`config.mk`:
```
export PLATFORM = asap7
export DESIGN_NAME = ext_if_uart_tx
export DESIGN_NICKNAME = d
export VERILOG_FILES = /design/src/rtl/uart_tx_pkg.sv /design/src/rtl/uart_tx_fifo.sv /design/src/rtl/ext_if_uart_tx.sv
export SDC_FILE = /design/constraint.sdc
export NUM_CORES = 1
export LEC_CHECK = 0
export ABC_AREA = 1
export BUFFER_PORTS_ARGS = -buffer_cell BUFx2_ASAP7_75t_R
export CORE_UTILIZATION = 35
export CORNER = BC
export CTS_BUF_LIST = BUFx8_ASAP7_75t_R
export CTS_CLUSTER_SIZE = 14
export DETAILED_ROUTE_END_ITERATION = 10
export GPL_ROUTABILITY_DRIVEN = 0
export GPL_TIMING_DRIVEN = 0
export MAX_ROUTING_LAYER = M5
export SYNTH_ARGS = -nofsm -noshare
export SYNTH_HDL_FRONTEND = slang
export SYNTH_SLANG_ARGS = --single-unit
```
`constraint.sdc`:
```
# times in ps, capacitances in fF
create_clock -name clk_clk -period 467 [get_ports clk_clk]
set_input_delay 23.35 -clock clk_clk [delete_from_list [all_inputs] [get_ports clk_clk]]
set_output_delay 23.35 -clock clk_clk [all_outputs]
set_load 10 [all_outputs]
```
`src/rtl/uart_tx_pkg.sv`:
```
// Shared definitions for the external-interface UART transmitter:
// register indices, STATUS/CTRL bit positions, FSM encodings and a
// debug snapshot struct. Optional parity support is selected with the
// UART_TX_PARITY_EN macro in the files that import this package.
package uart_tx_pkg;

  // Register word indices (low two address bits once the upper bits are zero)
  localparam logic [1:0] REG_DATA   = 2'd0;
  localparam logic [1:0] REG_STATUS = 2'd1;
  localparam logic [1:0] REG_CTRL   = 2'd2;
  localparam logic [1:0] REG_BAUD   = 2'd3;

  // STATUS bit positions
  localparam int ST_BUSY    = 0;
  localparam int ST_FULL    = 1;
  localparam int ST_EMPTY   = 2;
  localparam int ST_OVF     = 3;
  localparam int ST_LVL_LSB = 8;

  // CTRL bit positions
  localparam int CTRL_TX_EN     = 0;
  localparam int CTRL_IRQ_EMPTY = 1;
  localparam int CTRL_IRQ_OVF   = 2;
  localparam int CTRL_PAR_ODD   = 3;

  typedef enum logic [1:0] {IDLE, ACK, WAIT} bus_state_t;

  typedef enum logic [2:0] {S_IDLE, S_START, S_DATA, S_PAR, S_STOP} tx_state_t;

  // Snapshot of both state machines for checkers to bind to
  typedef struct packed {
    bus_state_t bus;
    tx_state_t  tx;
    logic [2:0] bit_idx;
  } uart_tx_dbg_t;

  // A divider of zero would never end a bit; treat it as one cycle per bit
  function automatic logic [15:0] eff_div(input logic [15:0] baud);
    return (baud == 16'd0) ? 16'd1 : baud;
  endfunction

endpackage

```
`src/rtl/uart_tx_fifo.sv`:
```
// Synchronous byte FIFO for the UART transmitter. DEPTH must be a power
// of two so the read/write pointers wrap naturally. Full/empty are judged
// on the registered state, so a push into a full FIFO is dropped even if
// a pop happens in the same cycle.
module uart_tx_fifo #(
  parameter int DEPTH = 16,
  parameter int LVL_W = $clog2(DEPTH + 1)
) (
  input  logic             clk,
  input  logic             rst_n,
  input  logic             push,
  input  logic [7:0]       push_data,
  input  logic             pop,
  output logic [7:0]       pop_data,
  output logic             full,
  output logic             empty,
  output logic [LVL_W-1:0] level
);

  localparam int PTR_W = $clog2(DEPTH);

  logic [7:0]       mem [DEPTH];
  logic [PTR_W-1:0] wr_ptr;
  logic [PTR_W-1:0] rd_ptr;
  logic             push_ok;
  logic             pop_ok;

  assign full     = (level == LVL_W'(DEPTH));
  assign empty    = (level == '0);
  assign push_ok  = push && !full;
  assign pop_ok   = pop && !empty;
  assign pop_data = mem[rd_ptr];

  // Storage array; contents need no reset because level gates every read
  always_ff @(posedge clk) begin
    if (push_ok) begin
      mem[wr_ptr] <= push_data;
    end
  end

  // Pointers and occupancy count
  always_ff @(posedge clk or negedge rst_n) begin
    if (!rst_n) begin
      wr_ptr <= '0;
      rd_ptr <= '0;
      level  <= '0;
    end else begin
      if (push_ok) wr_ptr <= wr_ptr + PTR_W'(1);
      if (pop_ok)  rd_ptr <= rd_ptr + PTR_W'(1);
      case ({push_ok, pop_ok})
        2'b10:   level <= level + LVL_W'(1);
        2'b01:   level <= level - LVL_W'(1);
        default: level <= level;
      endcase
    end
  end

endmodule

```
`src/rtl/ext_if_uart_tx.sv`:
```
// Memory-mapped 8N1 UART transmitter on the responder side of an
// external-interface bus bridge: register file, TX FIFO, baud divider
// and frame shifter. Defining UART_TX_PARITY_EN inserts a parity bit
// (even, or odd when CTRL[3]=1) between the data and stop bits.
module ext_if_uart_tx
  import uart_tx_pkg::*;
#(
  parameter int FIFO_DEPTH  = 16,
  parameter int DEFAULT_DIV = 434,
  parameter int ADDR_W      = 3
) (
  input  logic              clk_clk,
  input  logic              rst_reset_n,
  input  logic [ADDR_W-1:0] address,
  input  logic              bus_enable,
  input  logic [3:0]        byte_enable,
  input  logic              rw,
  input  logic [31:0]       write_data,
  output logic [31:0]       read_data,
  output logic              acknowledge,
  output logic              irq,
  output logic              uart_txd
);

  localparam int LVL_W = $clog2(FIFO_DEPTH + 1);

  // Handshake: the bridge raises bus_enable with address/rw/data stable and
  // holds it until it sees acknowledge. The access takes effect on the edge
  // that leaves IDLE; acknowledge (and read_data) are valid for exactly the
  // following cycle. The FSM then waits for bus_enable to drop so a held
  // request is never executed twice.
  bus_state_t bus_q, bus_d;

  tx_state_t  tx_q, tx_d;
  logic [15:0] cnt_q;
  logic [15:0] div_q;
  logic [2:0]  bit_q;
  logic [7:0]  sh_q;

  logic [3:0]  ctrl_q;
  logic [15:0] baud_q;
  logic        ovf_q;
  logic        irq_q;
  logic [31:0] rdata_q;
  logic [31:0] rd_mux;

  logic        access;
  logic        wr_acc;
  logic        rd_acc;
  logic        is_low;
  logic [1:0]  sel;
  logic        push_req;
  logic        status_wr;
  logic        ctrl_wr;
  logic        baud_wr;

  logic        fifo_pop;
  logic [7:0]  fifo_data;
  logic        fifo_full;
  logic        fifo_empty;
  logic [LVL_W-1:0] fifo_level;
  logic [8:0]  level9;
  logic [7:0]  level8;

  logic        busy;
  logic        load;
  logic        bit_end;
  logic        txd;

  uart_tx_dbg_t dbg_state;

  assign is_low    = ((address >> 2) == '0);
  assign sel       = address[1:0];
  assign access    = (bus_q == IDLE) && bus_enable;
  assign wr_acc    = access && !rw;
  assign rd_acc    = access && rw;
  assign push_req  = wr_acc && is_low && (sel == REG_DATA) && byte_enable[0];
  assign status_wr = wr_acc && is_low && (sel == REG_STATUS);
  assign ctrl_wr   = wr_acc && is_low && (sel == REG_CTRL);
  assign baud_wr   = wr_acc && is_low && (sel == REG_BAUD);

  assign acknowledge = (bus_q == ACK);
  assign read_data   = rdata_q;
  assign irq         = irq_q;
  assign uart_txd    = txd;
  assign busy        = (tx_q != S_IDLE);

  // A 256-deep FIFO can hold 256 bytes; the 8-bit level field saturates at 255
  assign level9 = 9'(fifo_level);
  assign level8 = level9[8] ? 8'hFF : level9[7:0];

  assign dbg_state = '{bus: bus_q, tx: tx_q, bit_idx: bit_q};

  uart_tx_fifo #(
    .DEPTH(FIFO_DEPTH),
    .LVL_W(LVL_W)
  ) u_fifo (
    .clk       (clk_clk),
    .rst_n     (rst_reset_n),
    .push      (push_req),
    .push_data (write_data[7:0]),
    .pop       (fifo_pop),
    .pop_data  (fifo_data),
    .full      (fifo_full),
    .empty     (fifo_empty),
    .level     (fifo_level)
  );

  // Bus FSM state register
  always_ff @(posedge clk_clk or negedge rst_reset_n) begin
    if (!rst_reset_n) bus_q <= IDLE;
    else              bus_q <= bus_d;
  end

  // Bus FSM next state
  always_comb begin
    bus_d = bus_q;
    case (bus_q)
      IDLE:    if (bus_enable) bus_d = ACK;
      ACK:     bus_d = bus_enable ? WAIT : IDLE;
      WAIT:    if (!bus_enable) bus_d = IDLE;
      default: bus_d = IDLE;
    endcase
  end

  // Register read multiplexer; unmapped indices read as zero
  always_comb begin
    rd_mux = 32'h0;
    if (is_low) begin
      case (sel)
        REG_STATUS: begin
          rd_mux[ST_BUSY]               = busy;
          rd_mux[ST_FULL]               = fifo_full;
          rd_mux[ST_EMPTY]              = fifo_empty;
          rd_mux[ST_OVF]                = ovf_q;
          rd_mux[ST_LVL_LSB+7:ST_LVL_LSB] = level8;
        end
        REG_CTRL: rd_mux[3:0]  = ctrl_q;
        REG_BAUD: rd_mux[15:0] = baud_q;
        default:  rd_mux = 32'h0;
      endcase
    end
  end

  // Register file, overflow flag, read data capture and registered irq
  always_ff @(posedge clk_clk or negedge rst_reset_n) begin
    if (!rst_reset_n) begin
      ctrl_q  <= 4'h1;
      baud_q  <= 16'(DEFAULT_DIV);
      ovf_q   <= 1'b0;
      irq_q   <= 1'b0;
      rdata_q <= 32'h0;
    end else begin
      if (rd_acc) rdata_q <= rd_mux;
      if (ctrl_wr && byte_enable[0]) begin
`ifdef UART_TX_PARITY_EN
        ctrl_q <= write_data[3:0];
`else
        ctrl_q <= {1'b0, write_data[2:0]};
`endif
      end
      if (baud_wr && byte_enable[0]) baud_q[7:0]  <= write_data[7:0];
      if (baud_wr && byte_enable[1]) baud_q[15:8] <= write_data[15:8];
      if (push_req && fifo_full) begin
        ovf_q <= 1'b1;
      end else if (status_wr && byte_enable[0] && write_data[ST_OVF]) begin
        ovf_q <= 1'b0;
      end
      irq_q <= (ctrl_q[CTRL_IRQ_EMPTY] && fifo_empty && !busy) ||
               (ctrl_q[CTRL_IRQ_OVF] && ovf_q);
    end
  end

  assign bit_end = (cnt_q == div_q - 16'd1);

  // Shifter FSM state register
  always_ff @(posedge clk_clk or negedge rst_reset_n) begin
    if (!rst_reset_n) tx_q <= S_IDLE;
    else              tx_q <= tx_d;
  end

  // Shifter FSM next state and FIFO load strobe
  always_comb begin
    tx_d     = tx_q;
    load     = 1'b0;
    fifo_pop = 1'b0;
    case (tx_q)
      S_IDLE: begin
        if (ctrl_q[CTRL_TX_EN] && !fifo_empty) begin
          load     = 1'b1;
          fifo_pop = 1'b1;
          tx_d     = S_START;
        end
      end
      S_START: if (bit_end) tx_d = S_DATA;
      S_DATA: begin
        if (bit_end && (bit_q == 3'd7)) begin
`ifdef UART_TX_PARITY_EN
          tx_d = S_PAR;
`else
          tx_d = S_STOP;
`endif
        end
      end
      S_PAR:   if (bit_end) tx_d = S_STOP;
      S_STOP:  if (bit_end) tx_d = S_IDLE;
      default: tx_d = S_IDLE;
    endcase
  end

`ifdef UART_TX_PARITY_EN
  logic par_q;

  // Parity is fixed at frame start together with the data and divider
  always_ff @(posedge clk_clk or negedge rst_reset_n) begin
    if (!rst_reset_n)  par_q <= 1'b0;
    else if (load)     par_q <= (^fifo_data) ^ ctrl_q[CTRL_PAR_ODD];
  end
`endif

  // Bit timer, bit index and data shift register
  always_ff @(posedge clk_clk or negedge rst_reset_n) begin
    if (!rst_reset_n) begin
      cnt_q <= 16'd0;
      div_q <= 16'd1;
      bit_q <= 3'd0;
      sh_q  <= 8'h00;
    end else if (load) begin
      cnt_q <= 16'd0;
      div_q <= eff_div(baud_q);
      bit_q <= 3'd0;
      sh_q  <= fifo_data;
    end else if (tx_q != S_IDLE) begin
      if (bit_end) begin
        cnt_q <= 16'd0;
        if (tx_q == S_DATA) begin
          sh_q  <= {1'b0, sh_q[7:1]};
          bit_q <= bit_q + 3'd1;
        end
      end else begin
        cnt_q <= cnt_q + 16'd1;
      end
    end
  end

  // Line driver decoded from shifter state; idles high out of reset
  always_comb begin
    txd = 1'b1;
    case (tx_q)
      S_START: txd = 1'b0;
      S_DATA:  txd = sh_q[0];
`ifdef UART_TX_PARITY_EN
      S_PAR:   txd = par_q;
`else
      S_PAR:   txd = 1'b1;
`endif
      default: txd = 1'b1;
    endcase
  end

  logic unused_ok;
  assign unused_ok = &{1'b0, write_data[31:16], byte_enable[3:2], dbg_state};

endmodule

```
* Yosys cells after proc, flatten, opt, wreduce, memory -nomap -nowiden *
Memory sizes are Yosys's and may differ from the RTL's.
Cells that the tools add are included.

storage, ports and cells
  memories = 1
  output and inout bits = 35
  input port bits = 43
  memory bits (writable) = 128
  word-level logic and storage cells = 120
  register bits after elaboration = 114

operators by class
  add/subtract/negate cells = 7
  eq/ne operators = 21
  mux-type cells = 34
  reductions and logical operators = 42

memory list
  memory      depth  width  read ports  clocked after Yosys merged registers in  write ports  RTL line            text
  u_fifo.mem  16     8      1           0                                        1            uart_tx_fifo.sv:22  logic [7:0] mem [DEPTH];

operator list
  operator                                                              count
  16-bit two-way mux                                                    5
  8-bit two-way mux                                                     4
  3-bit two-way mux                                                     9
  1-bit logical AND                                                     22
  16-bit by 1-bit adder with 16-bit output, second input constant       1
  16-bit == test                                                        1
  16-bit logical NOT                                                    1
  8-bit case mux with 2 select lines                                    1
  16-bit by 1-bit subtractor with 16-bit output, second input constant  1
  3-bit case mux with 5 select lines                                    1
  2-bit != test, second input constant                                  7
  4-bit case mux with 3 select lines                                    1
  5-bit case mux with 2 select lines                                    1
  2-bit nonzero test                                                    5
  4-bit by 1-bit adder with 4-bit output, second input constant         2
  2-bit == test, second input constant                                  4
  2-bit by 1-bit == test with 1-bit output, second input constant       3
  3-bit by 2-bit == test with 1-bit output, second input constant       2
  3-bit == test, second input constant                                  2
  3-bit logical NOT                                                     2
  1-bit two-way mux                                                     6
  2-bit two-way mux                                                     3
  2-bit case mux with 3 select lines                                    1
  5-bit by 1-bit adder with 5-bit output, second input constant         1
  14 further kinds                                                      18

* Logic depth before layout (Yosys ltp) *
Gate-level depths: netlist of run 1.

  depth after elaboration = 9
  gate-level depth with buffers = 16
  mapped depth without buffers = 14

* Modules after synthesis *
A second synthesis of run 1 with hierarchy kept.

second synthesis, totals
  cell total of the unflattened synthesis = 1,568
  area total of the unflattened synthesis = 199.163 um^2

by module, submodules not included
  module          instances  sequential area each (um^2)  area each (um^2)  cells each
  uart_tx_fifo    1          42.253                       113.651           912
  ext_if_uart_tx  1          32.222                       85.512            656

* Worst setup path before layout of run 1 *
No wires, ideal clock.

  path kind = reg2reg
  start point = reg bus_q[1]
  end point = reg u_fifo.level[3]
  path buffers = 2
  period minus slack after synthesis = 334.1 ps
  setup slack = 132.9 ps
  data arrival time = 319.4 ps
  cell stages (with the launch flop) = 16
  library setup time = 14.7 ps
  path through = DFFASRHQNx1 -> AND3x1 -> AND3x1 -> AND2x2 -> AND3x1 -> NAND2x1 -> BUFx3 -> BUFx2 -> NAND2x1 -> INVx1 -> FAx1 -> INVx1 -> FAx1 -> AO21x1 -> NAND2x1 -> XOR2x2

between the ends
  longest elaborated chain between the ends = 9
  elaborated cells on any way between the ends = 11
  those cells by class = 2 x eq/ne; 1 x mux; 8 x reduce/logical

ends and longest elaborated chain
  what                                                                              RTL line               text
  start, declared                                                                   ext_if_uart_tx.sv:32   bus_state_t bus_q, bus_d;
  start signal, assigned                                                            ext_if_uart_tx.sv:112  else bus_q <= bus_d;
  2-bit logical NOT *                                                               ext_if_uart_tx.sv:74   assign access = (bus_q == IDLE) && bus_enable;
  1-bit logical AND *                                                               ext_if_uart_tx.sv:74
  1-bit logical AND *                                                               ext_if_uart_tx.sv:75   assign wr_acc = access && !rw;
  1-bit logical AND * (3 in series)                                                 ext_if_uart_tx.sv:77   assign push_req = wr_acc && is_low && (sel == REG_DATA) && byte_enable[0];
  1-bit logical AND *                                                               uart_tx_fifo.sv:30     assign push_ok = push && !full;
  2-bit by 1-bit == test with 1-bit output / 2-bit == test (equally long branches)  uart_tx_fifo.sv:50     case ({push_ok, pop_ok})
  5-bit case mux with 2 select lines / 2-bit nonzero test (equally long branches)   -
  end signal, assigned                                                              uart_tx_fifo.sv:51     2'b10: level <= level + LVL_W'(1);
  end signal, assigned                                                              uart_tx_fifo.sv:52     2'b01: level <= level - LVL_W'(1);
  end signal, assigned                                                              uart_tx_fifo.sv:53     default: level <= level;
  end, declared                                                                     uart_tx_fifo.sv:17     output logic [LVL_W-1:0] level

Mark *: on every way between the ends. The rest lies on a longest branch, timed or not.
A chain may end at the register's enable or synchronous reset.

* Final worst setup path of run 1 *
Same ends and word-level chain as after synthesis.

==> results of run 1 <==
cell usage in the layout (no fill, tap or decap), drive strengths merged:
| cell | count |
|---|---|
| DFFHQN | 128 |
| AOI22 | 2 |
| AOI21 | 23 |
| OA211 | 4 |
| BUF | 265 |
| XOR2 | 36 |
| DFFASRHQN | 98 |
| TIELO | 16 |
| AOI211 | 1 |
| AO221 | 22 |
| AND5 | 2 |
| OR5 | 112 |
| TIEHI | 98 |
| AO21 | 180 |
| NAND3 | 23 |
| XNOR2 | 6 |
| NAND2 | 263 |
| INV | 230 |
| NOR2 | 107 |
| OA21 | 29 |
| AND4 | 2 |
| FA | 2 |
| AO22 | 8 |
| AND3 | 23 |
| AND2 | 20 |
| OR4 | 1 |
| AOI221 | 13 |
| OAI22 | 6 |
| OAI21 | 35 |
| OR2 | 1 |
| AO32 | 15 |
| NOR3 | 8 |
cells by family (layout without fill, tap and decap cells):
| group | count (synthesis) | in the layout | synth area share [%] |
|---|---|---|---|
| AOI/OAI and AO/OA | 338 | 338 | 18.7 |
| xor gates and xnor gates | 42 | 42 | 3.50 |
| adders and majority gates | 2 | 2 | 0.212 |
| buffers and inverters | 345 | 495 | 10.1 |
| DFF | 226 | 226 | 38.7 |
| other | 2 | 114 | 0.0455 |
| and+or+nand+nor | 562 | 562 | 28.7 |
area by class of cell:
| class | instances | area (µm²) | area share (%) |
|---|---|---|---|
| flip-flops and latches | 226 | 74.5 | 34.3 |
| well taps | 172 | 5.02 | 2.31 |
| plain buffers | 129 | 10.0 | 4.62 |
| clock inverters | 14 | 0.685 | 0.316 |
| multi-input cells | 944 | 98.4 | 45.3 |
| repair buffers | 103 | 8.25 | 3.80 |
| inverters | 216 | 9.48 | 4.37 |
| tie cells | 114 | 4.99 | 2.30 |
| clock buffers | 33 | 5.77 | 2.66 |
cells in the mapped netlist:
cell	n	area [µm²]
AND4x1	2	0.204
OAI21x1	35	4.08
AO22x1	8	1.05
BUFx6f	5	0.729
OA21x2	29	2.96
NAND2x1	257	22.5
NOR2x2	3	0.437
OR2x2	1	0.0875
AO32x1	15	1.75
TIELOx1	1	0.0437
AND3x1	23	2.01
AOI22x1	2	0.292
OR4x1	1	0.102
FAx1	2	0.408
BUFx12f	1	0.262
OA211x2	4	0.467
NAND2x2	6	0.875
NOR3x1	8	1.28
AND2x2	20	1.75
XNOR2x2	6	0.962
NAND3x1	23	3.69
AO221x1	22	3.21
BUFx2	118	8.60
BUFx3	5	0.437
AOI211x1	1	0.175
AOI221x1	13	2.65
DFFASRHQNx1	98	37.1
XOR2x2	36	5.77
NOR2x1	104	9.10
INVx2	2	0.117
TIEHIx1	1	0.0437
AO21x1	180	15.7
DFFHQNx1	128	37.3
INVx1	214	9.36
AOI21x1	23	2.68
AND5x1	2	0.233
OAI22x1	6	0.875
OR5x1	112	13.1
stage by stage:
stage	hold WS (ps)	area (µm²)	cells	power (mW)	utilization (%)
after CTS	2.00	217	1951	1.65	40.0
after detailed placement	37.1	206	1847	1.05	38.0
after global placement	36.8	206	1844	1.05	37.9
after global routing	2.29	217	1951	1.70	40.0
final	3.91	217	1951	1.65	40.0
after floorplan	-2.44	197	1629	0.981	-
registers in the layout (all words and copies together), names as in the netlist:
| name | cells |
|---|---|
| bit_q | 3 |
| baud_q | 16 |
| u_fifo.mem | 128 |
| irq | 1 |
| u_fifo.wr_ptr | 4 |
| sh_q | 8 |
| ctrl_q | 3 |
| read_data | 16 |
| u_fifo.rd_ptr | 4 |
| bus_q | 2 |
| tx_q | 3 |
| u_fifo.level | 5 |
| div_q | 16 |
| ovf_q | 1 |
| cnt_q | 16 |
critical path, delay by kind of cell (launching register included):
family	cells	cell delay [ps]
adders and majority gates	2	48
DFF	1	47
and+or+nand+nor	7	133
buffers and inverters	4	83
xor gates and xnor gates	1	24
AOI/OAI and AO/OA	1	18
worst max-delay path by stage:
stage                                             end  slack [ps]  cells after the start
after floorplan           u_fifo.level[3]$_DFFE_PN0P_         133                     15
after global placement    u_fifo.level[3]$_DFFE_PN0P_         105                     15
after detailed placement  u_fifo.level[3]$_DFFE_PN0P_         100                     15
after CTS                 u_fifo.level[3]$_DFFE_PN0P_          99                     15
after global routing      u_fifo.level[3]$_DFFE_PN0P_          87                     15
final                     u_fifo.level[3]$_DFFE_PN0P_         100                     15
power by group through the flow:
| stage | registers [mW] | logic (mW) | clock network, mW |
|---|---|---|---|
| 2_1_floorplan | 0.741 | 0.240 | 0 |
| 3_3_place_gp | 0.745 | 0.304 | 0 |
| 3_5_place_dp | 0.745 | 0.309 | 0 |
| 4_1_cts | 0.726 | 0.328 | 0.600 |
| 5_1_grt | 0.728 | 0.344 | 0.624 |
| 6_report | 0.726 | 0.331 | 0.596 |
per-layer routing:
metal / wire length [µm] / part of all wire [%] / vias up / track usage, %
M1: - / - / 5452 / -
M2: 1870 / 39 / 8003 / 20.6
M3: 2450 / 51 / 756 / 18.9
M4: 392 / 8.1 / 127 / 1.72
M5: 128 / 2.6 / 0 / 1.51
M6: 0 / 0 / 0 / -
M7: 0 / 0 / - / -
==> results by group, run 1 <==
Clock network
  – Reg clk slew, reported paths: ~11 ps
  – Total CTS buffers: 28
  – Post-CTS setup buffer count: 0
  – Hold-fix buffers, CTS: 57
  – Bufs on Longest Clock Path: 3
  – Worst-Skew Late Latency: about 67 ps
  – CTS resizes: 0
  – CTS H-tree depth: 1
  – CTS tree: done
  – CTS sink cnt: 226
  – Root Driver: BUFx8

STA
  – Clk_skew: 6.92 ps
  – Final setup margin: about 100 ps
  – Max Fclk: 2.73 GHz
  – Count of final hold-check violations: 0
  – Final Cycle Share: 78.5%
  – Unrepaired setup endpoints after global routing: false
  – # setup viols final: 0
  – Max-slew violation count: 0
  – TNS Setup: 0 ps
  – Rel. slew slack: 59.5%
  – Minimum clock period: 367 ps
  – Measured slew at the worst slew-check pin: approximately 130 ps

Global routing
  – Largest net degree at the start of global routing: 38
  – Vias in the first global route: approximately 13,000
  – GRT Util Overall: between 10% and 20%
  – First-pass GRT wire length: 7.20 mm
  – Total global routing overflow: 0

Power and ir drop
  – Sequential share of power: between 40% and 50%
  – Peak VDD IR: ~2.7 mV
  – P_int: around 1.1 mW
  – Pwr Density: around 7600 nW/µm²
  – LEAKAGE: approximately 130 nW
  – Net Sw Power: 0.519 mW
  – Power share of the combinational group: about a fifth
  – Clock network fraction of design power: around 36%
  – Net Sw Frac: a little under a third

Detailed routing
  – Vias/cell: about 7.3
  – Antenna Nets Post-Route: 0
  – Starting DRT DRC Count: 335
  – DRC violations left: 0
  – Drt wl/cell: about 2.5 µm
  – WL final: slightly below 5 mm
  – Via count: 14,300
  – Drt pass-1 iters: 4

Synth
  – Synthesized flop and latch total: around 230
  – Syn Inst Count: roughly 1,500
  – Yosys warning total: 1
  – Seq/Total Area, Yosys: 38.7%
  – Post-synthesis cell area: between 150 and 200 µm²
  – Unique masters post-synth: 38
  – Post-synthesis area per instance: ~0.13 µm²

Setup path
  – CP endpoint kind: register
  – Critical path fanouts, max: 10
  – Cell Chain, Critical Path: AND3x1, AND3x1, AND2x2, AND3x1, NAND2x1, BUFx3, BUFx2, NAND2x1, INVx1, FAx1, INVx1, FAx1, AO21x1, NAND2x1, XOR2x2
  – Slowest cell on the critical path: DFFASRHQNx1
  – Worst R2R Path Depth: 15
  – Worst path max stage delay: roughly 47 ps
  – R2R setup slack: ~100 ps
  – Setup crit start kind: register
  – Req. time, crit path: ~520 ps
  – Critical path class: register to register
  – Worst Path Arrival: ~420 ps
  – Crit path launch: bus_q[1]$_DFFE_PN0P_
  – Worst R2R End: u_fifo.level[3]$_DFFE_PN0P_
  – Worst R2R Start: bus_q[1]$_DFFE_PN0P_

Finish
  – Number of nets in the layout: around 1,800
  – Fillers: 2,784
  – Layout area overhead: 12.8%
  – Ant diodes: 0
  – Share of cells above drive strength 1: 21.1%

Floorplanning
  – # rows: between 80 and 90
  – Initial core utilization: 35.5%
  – Die Height: 25.5 µm
  – DIE WIDTH: 25.5 µm
  – DIE AREA: approximately 650 µm²
  – Boundary Pins: 78
  – Core Box Area: about 540 µm²

Run
  – Max Cap Violations: 0

Placed design
  – Hpwl dp: approximately 3.6 mm
  – DP Worst Slack: ~100 ps
  – Port-buffer cells: 43

Hold path
  – Min-delay worst type: primary input to asynchronous set/reset pin

Outcome
  – Status: finished, final reports clean
No activity file was read; power rests on OpenSTA's default activity.
==> run 2: changes to the inputs <==
==> constraint.sdc (replaced) <==
# times in ps, capacitances in fF
create_clock -name clk_clk -period 378 [get_ports clk_clk]
set_input_delay 18.9 -clock clk_clk [delete_from_list [all_inputs] [get_ports clk_clk]]
set_output_delay 18.9 -clock clk_clk [all_outputs]
set_load 10 [all_outputs]
==> results by group, run 2 (same netlist as run 1, synthesis figures left out) <==
Finish
  – Most frequent cells in the layout: 257 x NAND2x1, 230 x BUFx2, 225 x INVx1
  – Max reg flops: approximately 130
  – Post-Layout Cell Count: between 1,500 and 2,000
  – Final core utilization: between 40% and 50%
  – Reg with most FFs: u_fifo.mem
  – Number of nets in the layout: 1,819
  – Ant diodes: 0
  – Commonest non-fill, non-tap cell in the layout: NAND2x1
  – Share of cells above drive strength 1: 21.6%
  – Layout area overhead: 13.2%
  – Fillers: 2,780

Detailed routing
  – Antenna Nets Post-Route: 0
  – Starting DRT DRC Count: just under 400
  – Wire length on M2: roughly 1.9 mm
  – M3 Wirelength: around 2.5 mm
  – Highest routed layer: M5
  – M4 wire length: around 400 µm
  – Via count: ~14,000
  – Vias/cell: ~7.3
  – Drt wl/cell: ~2.5 µm
  – WL final: approximately 4.9 mm
  – DRC violations left: 0
  – Drt pass-1 iters: 6

STA
  – Rel. slew slack: a little under 60%
  – Minimum clock period: around 340 ps
  – Final Cycle Share: about nine tenths
  – Max-slew violation count: 0
  – # setup viols final: 0
  – Count of final hold-check violations: 0
  – Max Fclk: slightly below 3 GHz
  – Measured slew at the worst slew-check pin: around 130 ps
  – TNS Setup: 0 ps
  – Unrepaired setup endpoints after global routing: false
  – Clk_skew: ~6.7 ps

Setup path
  – Slowest cell on the critical path: DFFASRHQNx1
  – Critical path fanouts, max: 19
  – Req. time, crit path: 431 ps
  – Worst path max stage delay: about 47 ps
  – Critical path class: register to register
  – Worst Path Arrival: roughly 400 ps
  – Setup crit start kind: register
  – CP endpoint kind: register
  – Cell Chain, Critical Path: AND3x1, AND3x1, AND2x2, AND3x1, NAND2x1, BUFx3, NAND2x1, INVx1, FAx1, INVx1, FAx1, AO21x1, NAND2x1, XOR2x2

Floorplanning
  – # rows: 86
  – DIE AREA: 648 µm²
  – Boundary Pins: 78
  – Initial core utilization: between 30% and 40%
  – Core Box Area: around 540 µm²
  – Die Height: 25.5 µm
  – DIE WIDTH: between 20 and 30 µm

Power and ir drop
  – Sequential share of power: ~44%
  – Peak VDD IR: 3.39 mV
  – Net Sw Power: around 0.64 mW
  – P_int: 1.40 mW
  – Power share of the combinational group: between 20% and 30%
  – Clock network fraction of design power: between 30% and 40%
  – LEAKAGE: about 130 nW
  – Net Sw Frac: between 30% and 40%
  – Pwr Density: around 9400 nW/µm²

Clock network
  – CTS sink cnt: 226
  – Post-CTS setup buffer count: 0
  – Reg clk slew, reported paths: between 10 and 15 ps
  – Bufs on Longest Clock Path: 3
  – CTS tree: done
  – CTS H-tree depth: 1
  – Root Driver: BUFx8
  – Worst-Skew Late Latency: about 67 ps
  – Total CTS buffers: 28

Global routing
  – GRT Util Overall: a little under an eighth
  – Largest net degree at the start of global routing: 38
  – First-pass GRT wire length: ~7.2 mm
  – Total global routing overflow: 0
  – Vias in the first global route: between 10,000 and 15,000

Placed design
  – Dpl cells: 1,847
  – Port-buffer cells: between 40 and 50
  – Hpwl dp: about 3.6 mm

Hold path
  – Min-delay worst type: primary input to register

Run
  – Max Cap Violations: 0

Outcome
  – Status: finished, final reports clean
-- run 2: cell count changes in the layout (fill, tap and decap cells not counted) --
cell	delta
BUFx2	+12
-- run 2: final timing paths --
check	end	slack, ps	start	cells past startpoint
min in group asynchronous	cnt_q[12]$_DFFE_PN0P_	10	rst_reset_n	6
max reg2reg	u_fifo.level[3]$_DFFE_PN0P_	33	bus_q[1]$_DFFE_PN0P_	14
min	u_fifo.mem[15][2]$_DFFE_PP_	3	write_data[2]	4
min reg2reg	sh_q[7]$_DFFE_PN0P_	40	sh_q[7]$_DFFE_PN0P_	1
max in group asynchronous	div_q[0]$_DFFE_PN1P_	281	rst_reset_n	6
max	u_fifo.level[3]$_DFFE_PN0P_	33	bus_q[1]$_DFFE_PN0P_	14
-- run 2: timing repair --
item                                   in CTS  in global routing
resized for setup                           0                  0
endpoints found under the hold margin     100                  1
hold buffers                               69                  1
setup endpoints to repair                   0                  1
-- run 2: worst max-delay path, delay by kind of cell (launching register included) --
kind | cells | cell delay, ps
AO/OA/AOI/OAI | 1 | 18
XOR/XNOR | 1 | 24
buffers and inverters | 3 | 59
flip-flops | 1 | 47
adder cells (fa/ha/maj) | 2 | 48
AND/OR/NAND/NOR | 7 | 135
-- run 2: power groups by stage --
stage | Sequential [mW] | Combinational, mW | Clock [mW]
global placement | 0.920 | 0.376 | 0
global route | 0.899 | 0.428 | 0.771
detailed placement | 0.920 | 0.382 | 0
finish | 0.897 | 0.412 | 0.736
CTS | 0.897 | 0.408 | 0.741
floorplan | 0.915 | 0.297 | 0
-- run 2: area by class of cell --
type,count,area (µm²),area share [%]
multi-input cells,944,98.4,45.1
inverters,216,9.48,4.35
tie cells,114,4.99,2.29
flip-flops and latches,226,74.5,34.2
plain buffers,128,9.96,4.57
well taps,172,5.02,2.30
clock inverters,14,0.685,0.314
clock buffers,33,5.77,2.65
repair buffers,116,9.20,4.22
-- run 2: per-stage QoR --
stage | worst slack (ps) | area (µm²) | power (mW) | hold slack (ps)
floorplan | 43.9 | 197 | 1.21 | -6.89
global placement | 16.1 | 206 | 1.30 | 32.4
detailed placement | 11.3 | 206 | 1.30 | 32.7
CTS | 9.87 | 218 | 2.05 | 0.00485
global route | 16.8 | 218 | 2.10 | 1.26
finish | 33.1 | 218 | 2.04 | 2.56
-- run 2: metal layers --
| layer | GRT usage [%] | up-vias |
|---|---|---|
| M6 | - | 0 |
| M7 | - | - |
| M4 | 1.71 | 130 |
| M3 | 19.0 | 821 |
| M2 | 20.7 | 7998 |
| M5 | 1.52 | 0 |
| M1 | - | 5476 |
==> run 3: changes to the inputs <==
--- a/config.mk
+++ b/config.mk
@@ -5,7 +5,6 @@
 export SDC_FILE = /design/constraint.sdc
 export NUM_CORES = 1
 export LEC_CHECK = 0
-export ABC_AREA = 1
 export BUFFER_PORTS_ARGS = -buffer_cell BUFx2_ASAP7_75t_R
 export CORE_UTILIZATION = 35
 export CORNER = BC
@@ -13,7 +12,6 @@
 export CTS_CLUSTER_SIZE = 14
 export DETAILED_ROUTE_END_ITERATION = 10
 export GPL_ROUTABILITY_DRIVEN = 0
-export GPL_TIMING_DRIVEN = 0
 export MAX_ROUTING_LAYER = M5
 export SYNTH_ARGS = -nofsm -noshare
 export SYNTH_HDL_FRONTEND = slang
==> results by group, run 3 <==
Synth
  – Top-count cell post-synth: NAND2x1
  – Dominant cell type by area after synthesis: DFFHQNx1
  – Synth top cells by count: 238 x NAND2x1, 153 x OA21x2, 130 x INVx1
  – Ys flop type: DFFHQNx1
  – Unique masters post-synth: just over 40
  – Seq/Total Area, Yosys: between 40% and 50%
  – Async SR Flop Fraction: a little over two fifths
  – Post-synthesis cell area: 174 µm²
  – Post-synthesis area per instance: 0.132 µm²
  – Syn Inst Count: roughly 1,300
  – Synthesized flop and latch total: between 200 and 250
  – Top cell type's share of synthesized area: between 20 and 25%
  – Yosys warning total: 1
  – Top post-synthesis cells by area: DFFHQNx1 21%, DFFASRHQNx1 21%, NAND2x1 12%, OA21x2 9.0%, OA211x2 4.8%

Setup path
  – Worst Path Arrival: around 400 ps
  – Cell Chain, Critical Path: AND4x2, AND4x1, XNOR2x2, OR5x1, OR4x1, AO21x2, OA211x2
  – Critical path class: register to register
  – Worst R2R End: cnt_q[3]$_DFFE_PN0P_
  – Delay-heaviest family, CP: simple AND/OR/NAND/NOR gates
  – CP bufs+invs: 0
  – CP endpoint kind: register
  – Worst R2R Start: div_q[0]$_DFFE_PN1P_
  – Critical path fanouts, max: 22
  – Slowest cell on the critical path: AND4x2
  – Setup crit start kind: register
  – R2R setup slack: 46 ps
  – Worst R2R Path Depth: 7
  – Worst path max stage delay: between 60 and 70 ps
  – Req. time, crit path: 437 ps

Finish
  – Layout area overhead: 8.72%
  – Number of nets in the layout: between 1,000 and 1,500
  – Post-Layout Cell Count: ~1,600
  – Reg with most FFs: u_fifo.mem
  – Most frequent cells in the layout: 238 x NAND2x1, 153 x OA21x2, 138 x INVx1
  – Share of cells above drive strength 1: a little under a third
  – Commonest non-fill, non-tap cell in the layout: NAND2x1
  – Final core utilization: approximately two fifths
  – Ant diodes: 0
  – Fillers: approximately 2,300
  – Max reg flops: roughly 130

Global routing
  – Vias in the first global route: 10,300
  – First-pass GRT wire length: approximately 5.3 mm
  – Total global routing overflow: 0
  – GRT Util Overall: under 10%
  – Largest net degree at the start of global routing: 46

Clock network
  – Total CTS buffers: 26
  – Post-CTS setup buffer count: 0
  – Bufs on Longest Clock Path: 3
  – Root Driver: BUFx8
  – Worst-Skew Late Latency: approximately 64 ps
  – CTS tree: done
  – CTS sink cnt: about 230
  – Reg clk slew, reported paths: approximately 13 ps
  – CTS H-tree depth: 1

Floorplanning
  – DIE WIDTH: around 24 µm
  – Die Height: 24.3 µm
  – Core Box Area: slightly below 500 µm²
  – # rows: 82
  – DIE AREA: ~600 µm²
  – Boundary Pins: 78
  – Initial core utilization: a little over a third

STA
  – TNS Setup: 0 ps
  – Unrepaired setup endpoints after global routing: false
  – Minimum clock period: between 300 and 400 ps
  – Clk_skew: between 4 and 5 ps
  – Max Fclk: between 3 and 4 GHz
  – # setup viols final: 0
  – Final Cycle Share: 87.7%
  – Measured slew at the worst slew-check pin: ~140 ps
  – Rel. slew slack: a little under three fifths
  – Final setup margin: 46.4 ps
  – Count of final hold-check violations: 0
  – Max-slew violation count: 0

Power and ir drop
  – Peak VDD IR: ~3.6 mV
  – Pwr Density: between 9000 and 10,000 nW/µm²
  – LEAKAGE: 120 nW

Detailed routing
  – Starting DRT DRC Count: just over 200
  – M3 Wirelength: ~1.7 mm
  – Vias/cell: between 7 and 8
  – Drt pass-1 iters: 3
  – DRC violations left: 0
  – Via count: between 10,000 and 15,000
  – M4 wire length: 209 µm
  – Antenna Nets Post-Route: 0
  – Drt wl/cell: roughly 2.1 µm
  – Wire length on M2: between 1 and 1.5 mm
  – WL final: ~3.4 mm

Outcome
  – Status: finished, final reports clean

Placed design
  – DP Worst Slack: about 50 ps
  – Port-buffer cells: between 40 and 50
  – Hpwl dp: between 2 and 2.5 mm
  – Dpl cells: between 1,500 and 2,000

Hold path
  – Min-delay worst type: primary input to asynchronous set/reset pin

Run
  – Max Cap Violations: 0
-- run 3: cell types whose count changed after synthesis, sizes merged, moves of 34 or more --
| cell | before | now |
|---|---|---|
| OA211 | 4 | 71 |
| INV | 216 | 130 |
| OR3 | 0 | 65 |
| AO21 | 180 | 35 |
| OA21 | 29 | 153 |
| OR5 | 112 | 13 |
| AND3 | 23 | 57 |
| NOR2 | 107 | 23 |
-- run 3: repair_timing --
| action | in CTS | in global routing |
|---|---|---|
| hold buffers | 50 | 0 |
| endpoints found under the hold margin | 192 | 0 |
| gates resized for setup | 0 | 0 |
-- run 3: cells by family (layout without fill, tap and decap cells) --
family                   Yosys count  after routing  share of synthesized area [%]
adder cells (fa/ha/maj)            2              2                          0.235
flip-flops                       226            226                           42.9
other                              2            114                         0.0504
XOR/XNOR                          35             35                           3.23
AND/OR/NAND/NOR                  489            489                           25.8
buffers and inverters            250            287                           8.52
AO/OA/AOI/OAI                    307            307                           19.3
-- run 3: worst min-delay path, cell delays in order --
cell,delay [ps]
BUFx2,10
BUFx2,11
BUFx2,11
BUFx2,31
-- run 3: routing by layer --
layer / GRT usage, % / up-vias / part of all wire (%)
M7: - / - / 0
M6: - / 0 / 0
M5: 1.11 / 0 / 2.5
M4: 1.24 / 76 / 6.1
M3: 13.9 / 448 / 48
M2: 17.2 / 6503 / 43
M1: - / 4511 / -
-- run 3: per-stage QoR --
stage               instance area (µm²)  power [mW]  hold slack (ps)
floorplan                           179        1.15            -6.89
global placement                    179        1.19             32.4
detailed placement                  179        1.19             32.2
CTS                                 189        1.89             1.26
global route                        189        1.94             1.33
finish                              189        1.88             3.42
-- run 3: cell type report --
type / count / area [µm²] / share of cell area (%)
Multi-Input combinational cell: 833 / 84.3 / 44.6
Sequential cell: 226 / 74.5 / 39.5
Timing Repair Buffer: 111 / 8.53 / 4.52
Inverter: 130 / 5.69 / 3.01
Clock buffer: 29 / 5.07 / 2.69
Tie cell: 114 / 4.99 / 2.64
Tap cell: 164 / 4.78 / 2.53
Clock inverter: 17 / 0.948 / 0.502
-- run 3: power breakdown --
group / switching (mW) / total, mW / internal, mW
Combinational: 0.150 / 0.251 / 0.101
Clock: 0.333 / 0.692 / 0.359
Sequential: 0.0574 / 0.940 / 0.883
-- run 3: worst max-delay path by stage --
stage	endpoint	slack, ps	start	cells past startpoint
finish	cnt_q[3]$_DFFE_PN0P_	46	div_q[0]$_DFFE_PN1P_	7
global route	cnt_q[3]$_DFFE_PN0P_	38	div_q[0]$_DFFE_PN1P_	7
CTS	cnt_q[3]$_DFFE_PN0P_	48	div_q[0]$_DFFE_PN1P_	7
detailed placement	cnt_q[3]$_DFFE_PN0P_	50	div_q[0]$_DFFE_PN1P_	7
global placement	cnt_q[3]$_DFFE_PN0P_	53	div_q[0]$_DFFE_PN1P_	7
floorplan	u_fifo.level[3]$_DFFE_PN0P_	61	u_fifo.level[3]$_DFFE_PN0P_	13
